## src/rtl/urv_dmem_wb_bridge_if.sv

```systemverilog
// Wishbone B4 pipelined bus bundle between the data-memory bridge (master)
// and the memory/peripheral fabric (slave).
interface urv_dmem_wb_bridge_if;
  logic        wb_cyc_o;
  logic        wb_stb_o;
  logic        wb_we_o;
  logic [3:0]  wb_sel_o;
  logic [31:0] wb_adr_o;
  logic [31:0] wb_dat_o;
  logic [31:0] wb_dat_i;
  logic        wb_ack_i;
  logic        wb_err_i;
  logic        wb_stall_i;

  modport master (
    output wb_cyc_o, wb_stb_o, wb_we_o, wb_sel_o, wb_adr_o, wb_dat_o,
    input  wb_dat_i, wb_ack_i, wb_err_i, wb_stall_i
  );

  modport slave (
    input  wb_cyc_o, wb_stb_o, wb_we_o, wb_sel_o, wb_adr_o, wb_dat_o,
    output wb_dat_i, wb_ack_i, wb_err_i, wb_stall_i
  );
endinterface

```

## src/rtl/urv_dmem_wb_bridge.sv

```systemverilog
// Turns single-cycle load/store pulses from the core's data port into one
// Wishbone B4 pipelined single access each, with a WAIT-state timeout.
module urv_dmem_wb_bridge #(
  parameter int unsigned TIMEOUT = 255
) (
  input  logic        clk_i,
  input  logic        rst_i,
  input  logic [31:0] dm_addr_i,
  input  logic [31:0] dm_data_s_i,
  input  logic [3:0]  dm_data_select_i,
  input  logic        dm_load_i,
  input  logic        dm_store_i,
  output logic        dm_ready_o,
  output logic [31:0] dm_data_l_o,
  output logic        dm_load_done_o,
  output logic        dm_store_done_o,
  output logic        dm_bus_err_o,
  output logic        dm_overlap_err_o,
  urv_dmem_wb_bridge_if.master wb
);

  typedef enum logic [1:0] {IDLE, ISSUE, WAIT} state_t;

  localparam logic [9:0] TIMEOUT_LAST = 10'(TIMEOUT - 1);

  state_t      state, state_next;
  logic [9:0]  count, count_next;
  logic        we_q, we_next;
  logic [3:0]  sel_q, sel_next;
  logic [31:0] adr_q, adr_next;
  logic [31:0] dat_q, dat_next;
  logic [31:0] data_l_q, data_l_next;
  logic        load_done_q, load_done_next;
  logic        store_done_q, store_done_next;
  logic        bus_err_q, bus_err_next;
  logic        overlap_q, overlap_next;
  logic        respond;
  logic        unused_addr_bits;

  assign unused_addr_bits = ^dm_addr_i[1:0];

  // Bus strobes and ready decode straight from the state register.
  assign dm_ready_o       = (state == IDLE);
  assign wb.wb_cyc_o      = (state != IDLE);
  assign wb.wb_stb_o      = (state == ISSUE);
  assign wb.wb_we_o       = we_q;
  assign wb.wb_sel_o      = sel_q;
  assign wb.wb_adr_o      = adr_q;
  assign wb.wb_dat_o      = dat_q;
  assign dm_data_l_o      = data_l_q;
  assign dm_load_done_o   = load_done_q;
  assign dm_store_done_o  = store_done_q;
  assign dm_bus_err_o     = bus_err_q;
  assign dm_overlap_err_o = overlap_q;

  always_ff @(posedge clk_i) begin
    if (rst_i) begin
      state        <= IDLE;
      count        <= '0;
      we_q         <= 1'b0;
      sel_q        <= '0;
      adr_q        <= '0;
      dat_q        <= '0;
      data_l_q     <= '0;
      load_done_q  <= 1'b0;
      store_done_q <= 1'b0;
      bus_err_q    <= 1'b0;
      overlap_q    <= 1'b0;
    end else begin
      state        <= state_next;
      count        <= count_next;
      we_q         <= we_next;
      sel_q        <= sel_next;
      adr_q        <= adr_next;
      dat_q        <= dat_next;
      data_l_q     <= data_l_next;
      load_done_q  <= load_done_next;
      store_done_q <= store_done_next;
      bus_err_q    <= bus_err_next;
      overlap_q    <= overlap_next;
    end
  end

  always_comb begin
    state_next      = state;
    count_next      = count;
    we_next         = we_q;
    sel_next        = sel_q;
    adr_next        = adr_q;
    dat_next        = dat_q;
    data_l_next     = data_l_q;
    load_done_next  = 1'b0;
    store_done_next = 1'b0;
    bus_err_next    = 1'b0;
    overlap_next    = overlap_q | ((state != IDLE) & (dm_load_i | dm_store_i));
    respond         = 1'b0;

    case (state)
      IDLE: begin
        if (dm_load_i | dm_store_i) begin
          adr_next   = {dm_addr_i[31:2], 2'b00};
          sel_next   = dm_data_select_i;
          dat_next   = dm_data_s_i;
          we_next    = dm_store_i;
          state_next = ISSUE;
        end
      end
      ISSUE: begin
        if (!wb.wb_stall_i) begin
          state_next = WAIT;
          respond    = wb.wb_ack_i | wb.wb_err_i;
        end
      end
      WAIT: begin
        count_next = (count == 10'h3ff) ? count : count + 10'd1;
        respond    = wb.wb_ack_i | wb.wb_err_i | (count == TIMEOUT_LAST);
      end
      default: state_next = IDLE;
    endcase

    // Without an ack, a response here is either err or the timeout; err beats ack.
    if (respond) begin
      bus_err_next    = wb.wb_err_i | ~wb.wb_ack_i;
      load_done_next  = ~we_q;
      store_done_next = we_q;
      if (bus_err_next)
        data_l_next = '0;
      else if (!we_q)
        data_l_next = wb.wb_dat_i;
      count_next = '0;
      state_next = IDLE;
    end
  end

endmodule

```

## src/flat_wrapper.sv

```systemverilog
// flat-port wrapper written by rule: the top's interface ports become plain ports
module urv_dmem_wb_bridge_flat 
#(
  parameter int unsigned TIMEOUT = 255
)
  (clk_i, rst_i, dm_addr_i, dm_data_s_i, dm_data_select_i, dm_load_i, dm_store_i, dm_ready_o, dm_data_l_o, dm_load_done_o, dm_store_done_o, dm_bus_err_o, dm_overlap_err_o, wb_wb_cyc_o, wb_wb_stb_o, wb_wb_we_o, wb_wb_sel_o, wb_wb_adr_o, wb_wb_dat_o, wb_wb_dat_i, wb_wb_ack_i, wb_wb_err_i, wb_wb_stall_i);
  urv_dmem_wb_bridge_if wb_i ();
  input  logic clk_i;
  input  logic rst_i;
  input  logic [31:0] dm_addr_i;
  input  logic [31:0] dm_data_s_i;
  input  logic [3:0] dm_data_select_i;
  input  logic dm_load_i;
  input  logic dm_store_i;
  output logic dm_ready_o;
  output logic [31:0] dm_data_l_o;
  output logic dm_load_done_o;
  output logic dm_store_done_o;
  output logic dm_bus_err_o;
  output logic dm_overlap_err_o;
  output wire logic [$bits(wb_i.wb_cyc_o)-1:0] wb_wb_cyc_o;
  output wire logic [$bits(wb_i.wb_stb_o)-1:0] wb_wb_stb_o;
  output wire logic [$bits(wb_i.wb_we_o)-1:0] wb_wb_we_o;
  output wire logic [$bits(wb_i.wb_sel_o)-1:0] wb_wb_sel_o;
  output wire logic [$bits(wb_i.wb_adr_o)-1:0] wb_wb_adr_o;
  output wire logic [$bits(wb_i.wb_dat_o)-1:0] wb_wb_dat_o;
  input wire logic [$bits(wb_i.wb_dat_i)-1:0] wb_wb_dat_i;
  input wire logic [$bits(wb_i.wb_ack_i)-1:0] wb_wb_ack_i;
  input wire logic [$bits(wb_i.wb_err_i)-1:0] wb_wb_err_i;
  input wire logic [$bits(wb_i.wb_stall_i)-1:0] wb_wb_stall_i;
  assign wb_wb_cyc_o = wb_i.wb_cyc_o;
  assign wb_wb_stb_o = wb_i.wb_stb_o;
  assign wb_wb_we_o = wb_i.wb_we_o;
  assign wb_wb_sel_o = wb_i.wb_sel_o;
  assign wb_wb_adr_o = wb_i.wb_adr_o;
  assign wb_wb_dat_o = wb_i.wb_dat_o;
  assign wb_i.wb_dat_i = wb_wb_dat_i;
  assign wb_i.wb_ack_i = wb_wb_ack_i;
  assign wb_i.wb_err_i = wb_wb_err_i;
  assign wb_i.wb_stall_i = wb_wb_stall_i;
  urv_dmem_wb_bridge #(.TIMEOUT(TIMEOUT)) u_core (.clk_i(clk_i), .rst_i(rst_i), .dm_addr_i(dm_addr_i), .dm_data_s_i(dm_data_s_i), .dm_data_select_i(dm_data_select_i), .dm_load_i(dm_load_i), .dm_store_i(dm_store_i), .dm_ready_o(dm_ready_o), .dm_data_l_o(dm_data_l_o), .dm_load_done_o(dm_load_done_o), .dm_store_done_o(dm_store_done_o), .dm_bus_err_o(dm_bus_err_o), .dm_overlap_err_o(dm_overlap_err_o), .wb(wb_i));
endmodule
```

## config.mk

```make
export PLATFORM = asap7
export DESIGN_NAME = urv_dmem_wb_bridge_flat
export DESIGN_NICKNAME = d
export VERILOG_FILES = /design/src/rtl/urv_dmem_wb_bridge_if.sv /design/src/rtl/urv_dmem_wb_bridge.sv /design/src/flat_wrapper.sv
export SDC_FILE = /design/constraint.sdc
export NUM_CORES = 1
export LEC_CHECK = 0
export ABC_AREA = 1
export BUFFER_PORTS_ARGS = -buffer_cell BUFx2_ASAP7_75t_R
export CAP_MARGIN = 10
export CORE_ASPECT_RATIO = 1.4
export CORE_UTILIZATION = 35
export CORNER = TC
export DETAILED_ROUTE_END_ITERATION = 8
export GPL_TIMING_DRIVEN = 0
export SYNTH_ARGS = -nofsm -noshare
export SYNTH_HDL_FRONTEND = slang
export SYNTH_SLANG_ARGS = --single-unit
```

## constraint.sdc

```tcl
# times in ps, capacitances in fF
create_clock -name clk_i -period 320 [get_ports clk_i]
set_input_delay 32 -clock clk_i [delete_from_list [all_inputs] [get_ports clk_i]]
set_output_delay 32 -clock clk_i [all_outputs]
set_load 5 [all_outputs]
```

---- Word-level counts from Yosys, hierarchy flattened ----
Index checks and enable logic that the tools add are counted.
Widths: inputs -> output; s select.
storage, ports and cells
  output and inout bits ................... 108
  input bits .............................. 107
  bits in registers ....................... 115
  logic and storage cells ................. 45
operators by class
  reduce and logical (&&, ||, !) cells .... 8
  multiplexer cells ....................... 7
  bitwise gates (word level) .............. 11
  equal/unequal tests ..................... 7
  add/sub/neg operators ................... 1
operators by type and width
  operator               count
  $mux 32                2
  $add 10x1->10 const B  1
  $eq 10x10->1 const B   1
  $eq 10x8->1 const B    1
  $pmux 2 s3             1
  $reduce_and 2->1       3
  $not 1->1              5
  $or 1x1->1             5
  $mux 2                 2
  $ne 2x2->1 const B     2
  $reduce_or 2->1        2
  $reduce_and 3->1       1
  $eq 2x1->1 const B     1
  $eq 2x2->1 const B     1
  $logic_not 2->1        1
  $ne 2x1->1 const B     1
  $pmux 1 s2             1
  $reduce_bool 2->1      1
  $and 1x1->1            1
  $mux 1                 1

---- Logic depth before layout (Yosys ltp) ----
Gate-level depths: netlist of the first run.
  depth in word-level cells ............... 5
  mapped depth ............................ 9

---- Worst setup path after synthesis of the first run ----
Ideal clock, no wire load.
  kind .................................... flip-flop to flip-flop
  start point ............................. reg u_core.state[0]
  end point ............................... reg u_core.data_l_q[5], in the netlist u_core.dm_data_l_o[5]
  stages on the path, launching flop included .. 10
  path buffers ............................ 1
  required time ........................... 299.5 ps
  data arrival time ....................... 255.9 ps
  library setup time ...................... 20.5 ps
  clock period less this slack ............ 276.4 ps
  setup slack ............................. 43.6 ps
  cell sequence ........................... DFFHQNx1 INVx4 NOR2x2 INVx3 AOI21x1 INVx2 AOI21x1 BUFx6f OAI21x1 NOR2x2
on the way
  cells in the longest elaborated chain, start to end .. 3
  elaborated cells between the ends (all ways) .. 4
  classes of those cells .................. 2 x eq/ne; 1 x mux; 1 x reduce/logical
RTL lines
  element                                          RTL line                  RTL
  start, declared                                  urv_dmem_wb_bridge.sv:26  state_t state, state_next;
  start signal, assigned                           urv_dmem_wb_bridge.sv:70  state <= state_next;
  $eq 2x2->1 / $eq 2x1->1 (equally long branches)  urv_dmem_wb_bridge.sv:98  case (state)
  $pmux 1 s2 *                                     urv_dmem_wb_bridge.sv:98
  $reduce_and 2->1 (no line) *                     n/a
  end signal, assigned                             urv_dmem_wb_bridge.sv:76  data_l_q <= data_l_next;
  end, declared                                    urv_dmem_wb_bridge.sv:32  logic [31:0] data_l_q, data_l_next;
Every way passes the cells marked *; elsewhere a longest branch is shown, timed or not.
A chain may end at the register's enable or synchronous reset.

---- Final worst setup path of the first run ----
  start point ............................. reg u_core.state[0]
  end point ............................... reg u_core.data_l_q[11], in the netlist u_core.dm_data_l_o[11]
Same word-level chain as after synthesis.

==> run_results.csv, run 1 <==
group,metric,value,unit
outcome,status,"completed",
timing,grt_setup_unrepaired,"false",
timing,whs,6.10,ps
timing,tightest_slew,90.5,ps
cells_and_area,utilization,52.1,%
timing,tns,0,ps
routing,wire_per_inst,1.63,um
die,core-area,222,um2
setup_path,worstSetupPathType,"flop to flop",
grt,grt_max_degree,17,
cts,clkLatencyLatePin,83,ps
cts,cts_max_level,4,
cells_and_area,layoutNonFillerInstCount,1165,
die,die_w,14.7,um
setup_path,end_kind,"flop",
timing,final.period_utilization,92.6,%
routing,num_vias,6425,
setup_path,required,390,ps
logic_synthesis,ys_ff_latch,115,
setup_path,crit_path_frequent_cell,"AOI21x1",
routing,viasPerCell,5.52,
logic_synthesis,netlist_area,78.8,um2
hold_path,hold_path.class,"input port to flop",
logic_synthesis,syn_avg_cell_area,0.126,um2
routing,drt_iter0_drc,83,
grt,grt_first_pass_wirelength,2.97,mm
die,start_util,35.5,%
logic_synthesis,synth_cell_types,25,
routing,ant_nets,0,
pwr,power_leakage,107,nW
cells_and_area,ff_latch_area,33.5,um2
place,dp_hpwl,1.44,mm
grt,grt_pass1_vias,6364,
setup_path,critPathMaxFanout,10,
place,place_inst,962,
place,pre_cts_ws,20.3,ps
logic_synthesis,synthCells,623,
cells_and_area,nets,1130,
place,placement.io_buffers,208,
timing,maxSlewViolCount,0,
pwr,power.density,12500,nW/um2
timing,fmax,3.37,GHz
timing,setup_violations,0,
routing,firstDrtPassIters,4,
setup_path,arrival,366,ps
cts,cts_tree,"done",
setup_path,crit_chain,"INVx4 -> NOR2x2 -> INVx3 -> AOI21x1 -> INVx2 -> AOI21x1 -> BUFx6f -> NAND2x1 -> AOI21x1 -> BUFx2",
timing,hold_viol,0,
die,num_rows,65,
logic_synthesis,ys.warnings.count,1,
pwr,vdd_drop_max,3.72,mV
grt,grt_overflow_total,0,
timing,skew,5.04,ps
routing,wl,1.90,mm
die,io_pins,215,
cts,cts_sinks,115,
timing,relSlewSlack,71.7,%
place,place_congestion,0.548,
grt,grt_usage,8.10,%
cells_and_area,final.fill_count,1162,
cts,clk_path_buf_depth,2,
cells_and_area,n_antenna_cell,0,
cells_and_area,area_growth_syn_to_layout,46.5,%
cells_and_area,multiInputGateArea,36.4,um2
cells_and_area,drive_above_1_share,61.8,%
cts,cts_buffers,17,
die,die_area,290,um2
setup_path,start_kind,"flop",
timing,final.setup.worst_slack,23.7,ps
cts,clkTransAtPathRegs,14,ps
cts,cts_root_buf,"BUFx4",
logic_synthesis,ys_seq_area_share,42.6,%
setup_path,path_delay_family,"buffers and inverters",
setup_path,cpPeakStageDelay,79,ps
cells_and_area,final_common_cell,"BUFx2",
die,die_h,19.8,um
job,drv_cap,0,
routing,route.detailed.drc,0,
setup_path,path_buf_inv,5,
cells_and_area,mostFrequentLayoutCells,"BUFx2 (417), OA21x2 (133), INVx1 (117)",
setup_path,cp_slowest_cell,"DFFHQNx2",
timing,period_minus_slack,296,ps
==> worst reg2reg max path, stage by stage, from the launching register on <==
cell,delay (ps)
DFFHQNx2,79
INVx4,17
NOR2x2,14
INVx3,15
AOI21x1,25
INVx2,14
AOI21x1,36
BUFx6f,37
NAND2x1,14
AOI21x1,12
BUFx2,20
==> flip-flops by register name, summed over array words and instances, names as in the netlist <==
signal	cells
u_core.dm_bus_err_o	1
u_core.wb.wb_sel_o	4
u_core.wb.wb_dat_o	32
u_core.wb.wb_we_o	1
u_core.count	10
u_core.dm_load_done_o	1
u_core.state	2
u_core.dm_overlap_err_o	1
u_core.dm_data_l_o	32
u_core.dm_store_done_o	1
u_core.wb.wb_adr_o	30
==> synth_stat cells <==
library cell,n,area [um2]
NOR2x2,19,2.77
NAND2x1,54,4.72
NOR3x1,1,0.160
INVx1,117,5.12
AND2x4,8,1.17
BUFx2,32,2.33
NAND3x1,2,0.321
NOR2x1,20,1.75
INVx4,1,0.0875
TIELOx1,1,0.0437
NAND3x2,1,0.292
INVx3,2,0.146
DFFHQNx1,115,33.5
INVx2,3,0.175
OAI21x1,34,3.97
AOI211x1,1,0.175
XOR2x2,5,0.802
NAND2x2,1,0.146
AND3x1,17,1.49
AOI21x1,29,3.38
BUFx6f,5,0.729
AO21x1,4,0.350
OA21x2,133,13.6
BUFx3,3,0.262
AND2x2,15,1.31
==> through the flow <==
| step | instance area, um2 | total power [mW] |
|---|---|---|
| floorplan | 78.8 | 0.842 |
| global placement | 97.8 | 0.947 |
| detailed placement | 97.8 | 0.947 |
| CTS | 115 | 1.46 |
| global route | 115 | 1.49 |
| finish | 115 | 1.45 |
==> report_power, final <==
part	switching [mW]	internal, mW	total (mW)
Combinational	0.252	0.197	0.449
Clock	0.169	0.309	0.477
Sequential	0.0162	0.503	0.519
Total	0.437	1.01	1.45
==> cells by family after synthesis <==
group	share of synthesized area, %
buffers and inverters	11.2
other	0.0555
flip-flops	42.6
AO/OA/AOI/OAI	27.2
AND/OR/NAND/NOR	17.9
XOR/XNOR	1.02
==> area by class of cell <==
cell class                 count  share of cell area [%]
clock inverter                 1                  0.0631
buffer                        40                    2.88
tap                          130                    3.28
tie                            2                  0.0758
timing repair buffer         380                    24.0
inverter                     123                    4.79
clock buffer                  30                    4.34
sequential                   115                    29.1
multi-input combinational    344                    31.5
==> routing by layer <==
| layer | up-vias | routed length (um) | track usage [%] |
|---|---|---|---|
| M6 | 0 | 0 | 0 |
| M1 | 2735 | - | - |
| M7 | - | 0 | 0 |
| M5 | 0 | 119 | 3.45 |
| M4 | 124 | 176 | 3.05 |
| M3 | 332 | 908 | 16.4 |
| M2 | 3234 | 695 | 16.7 |
==> repair_timing <==
item                                   in CTS  in global routing
setup endpoints to repair                   0                  1
endpoints found under the hold margin     101                  4
setup buffers                               0                  0
resized for setup                           0                  1
hold buffers                              168                  4
==> final timing paths <==
check,from,end,slack [ps],depth (start not counted)
setup / recovery,u_core.state[0],u_core.dm_data_l_o[11],24,10
hold / removal,wb_wb_ack_i,u_core.dm_data_l_o[2],6,4
setup reg to reg,u_core.state[0],u_core.dm_data_l_o[11],24,10
hold reg to reg,u_core.wb.wb_we_o,u_core.dm_store_done_o,58,1
No activity file was read; power rests on OpenSTA's default activity.
==> run 2, diff against run 1 <==
--- a/config.mk
+++ b/config.mk
@@ -13,6 +13,7 @@
 export CORNER = TC
 export DETAILED_ROUTE_END_ITERATION = 8
 export GPL_TIMING_DRIVEN = 0
+export RECOVER_POWER = 100
 export SYNTH_ARGS = -nofsm -noshare
 export SYNTH_HDL_FRONTEND = slang
 export SYNTH_SLANG_ARGS = --single-unit
==> constraint.sdc (replaced) <==
# times in ps, capacitances in fF
create_clock -name clk_i -period 321 [get_ports clk_i]
set_input_delay 32.1 -clock clk_i [delete_from_list [all_inputs] [get_ports clk_i]]
set_output_delay 32.1 -clock clk_i [all_outputs]
set_load 5 [all_outputs]
==> run 2 against run 1 <==
Net effect:
- routed wire length is 0.11% lower
- non-clock buffer count is 2 lower
- power is 0.48% lower
- clock power hardly changed
- register-to-register slack worse by 8 ps
- critical path depth is 2 lower
==> run_results.csv, run 2 (synthesis gave the netlist of run 1 again) <==
group,metric,value,unit
die,core-area,222,um2
place,placed_cell_area,97.8,um2
place,place_inst,962,
cells_and_area,layoutNonFillerInstCount,1163,
setup_path,cpPeakStageDelay,84,ps
die,num_rows,65,
pwr,power.density,12500,nW/um2
grt,grt.busiest_layer,"M2",
place,dp_hpwl,1.44,mm
setup_path,start_kind,"flop",
die,die_w,14.7,um
grt,globalRoutem4Util,3.05,%
pwr,clkPwrFrac,33.1,%
cells_and_area,ff_latch_area,33.5,um2
routing,wire_per_inst,1.63,um
timing,whs,3.61,ps
cells_and_area,final.fill_count,1173,
cts,cts_tree,"done",
grt,grt_util_m2,16.7,%
timing,relSlewSlack,63.3,%
outcome,status,"completed",
setup_path,worstSetupPathType,"flop to flop",
cts,cts_buffers,17,
grt,grt_overflow_total,0,
setup_path,path_buf_inv,2,
die,start_util,35.5,%
cts,clkLatencyLatePin,83,ps
setup_path,path_delay_family,"simple AND/OR/NAND/NOR gates",
routing,route.detailed.drc,0,
pwr,pwr-share-comb,31.0,%
grt,grt_max_degree,17,
cells_and_area,n_antenna_cell,0,
timing,tns,0,ps
hold_path,hold_path.class,"input port to flop",
grt,grt_pass1_vias,6364,
routing,firstDrtPassIters,4,
die,die_h,19.8,um
grt,grt_usage,8.10,%
setup_path,end_kind,"flop",
timing,fmax,3.27,GHz
timing,hold_viol,0,
place,place_congestion,0.548,
timing,skew,5.03,ps
setup_path,arrival,374,ps
die,io_pins,215,
job,drv_cap,0,
timing,grt_setup_unrepaired,"false",
timing,tightest_slew,117,ps
setup_path,required,389,ps
timing,setup_violations,0,
routing,ant_nets,0,
pwr,seq_power_share,36.0,%
pwr,switchingPower,435,uW
timing,period_minus_slack,305,ps
cts,cts_root_buf,"BUFx4",
cts,cts_max_level,4,
setup_path,critPathMaxFanout,10,
cts,clk_path_buf_depth,2,
cells_and_area,stdcell_area,115,um2
pwr,internal-power,1.00,mW
routing,drt_iter0_drc,82,
cts,clkTransAtPathRegs,13,ps
routing,wl,1.90,mm
cells_and_area,multiInputGateArea,36.2,um2
cells_and_area,drive_above_1_share,61.5,%
pwr,power_leakage,106,nW
place,placement.io_buffers,208,
cells_and_area,area_growth_syn_to_layout,46.0,%
setup_path,crit_chain,"INVx3 -> NAND3x1 -> NOR2x1 -> NAND2x1 -> AOI21x1 -> BUFx3 -> AND2x4 -> NOR2x2",
pwr,p_sw_share,30.2,%
cells_and_area,final_common_cell,"BUFx2",
timing,maxSlewViolCount,0,
routing,viasPerCell,5.55,
setup_path,cp_slowest_cell,"DFFHQNx1",
die,die_area,290,um2
routing,num_vias,6449,
cells_and_area,nets,1128,
cells_and_area,mostFrequentLayoutCells,"BUFx2 (417), OA21x2 (133), INVx1 (119)",
cts,cts_sinks,115,
timing,final.period_utilization,95.2,%
grt,m3_usage,16.4,%
grt,grt_first_pass_wirelength,2.97,mm
pwr,vdd_drop_max,3.71,mV
## run 2: cell types whose count changed in the layout (fill, tap and decap cells not counted)
cell     change
NAND3x1      +1
BUFx3        -1
NAND3x2      -1
INVx1        +2
BUFx6f       -1
INVx2        -2
## run 2: layout make-up
class                           count  share of cell area (%)
Clock inverter                      1                  0.0634
Multi-Input combinational cell    344                    31.5
Clock buffer                       30                    4.36
Buffer                             40                    2.81
Tie cell                            2                  0.0760
Tap cell                          130                    3.29
Sequential cell                   115                    29.2
Timing Repair Buffer              378                    24.0
Inverter                          123                    4.78
## run 2: what timing repair did
item	in CTS	in global routing
setup buffers	0	0
hold buffers	168	2
endpoints found under the hold margin	101	2
setup endpoints to repair	0	1
gates resized for setup	0	1
## run 2: power by group through the flow
| stage | clock (mW) | combinational (mW) | sequential, mW |
|---|---|---|---|
| after global routing | 0.500 | 0.464 | 0.519 |
| after global placement | 0 | 0.414 | 0.530 |
| after detailed placement | 0 | 0.414 | 0.530 |
| after CTS | 0.485 | 0.450 | 0.518 |
| after floorplan | 0 | 0.311 | 0.528 |
| final | 0.476 | 0.445 | 0.517 |
## run 2: through the flow
stage	utilization, %	power, mW	setup WS (ps)
floorplan	-	0.840	44.6
global placement	44.1	0.944	22.0
detailed placement	44.1	0.944	21.3
CTS	51.9	1.45	8.63
global route	51.9	1.48	4.43
finish	51.9	1.44	15.6
## run 2: worst paths after layout
| kind | end | start | slack, ps | cells after the start |
|---|---|---|---|---|
| worst max register to register | u_core.dm_data_l_o[26] | u_core.state[1] | 16 | 8 |
| worst max-delay path | u_core.dm_data_l_o[26] | u_core.state[1] | 16 | 8 |
| worst min register to register | u_core.dm_store_done_o | u_core.wb.wb_we_o | 54 | 1 |
| worst min-delay path | u_core.dm_overlap_err_o | dm_store_i | 4 | 4 |
## run 2: per-layer routing
layer | share of wire, % | wire [um]
M7 | 0 | 0
M6 | 0 | 0
M5 | 6.3 | 120
M4 | 9.4 | 179
M3 | 48 | 906
M2 | 36 | 692
## run 2: worst register-to-register path, stage delays in order, from the launching register on
cell and delay, ps:
DFFHQNx1 84, INVx3 19, NAND3x1 26, NOR2x1 31, NAND2x1 22, AOI21x1 28
BUFx3 42, AND2x4 30, NOR2x2 9
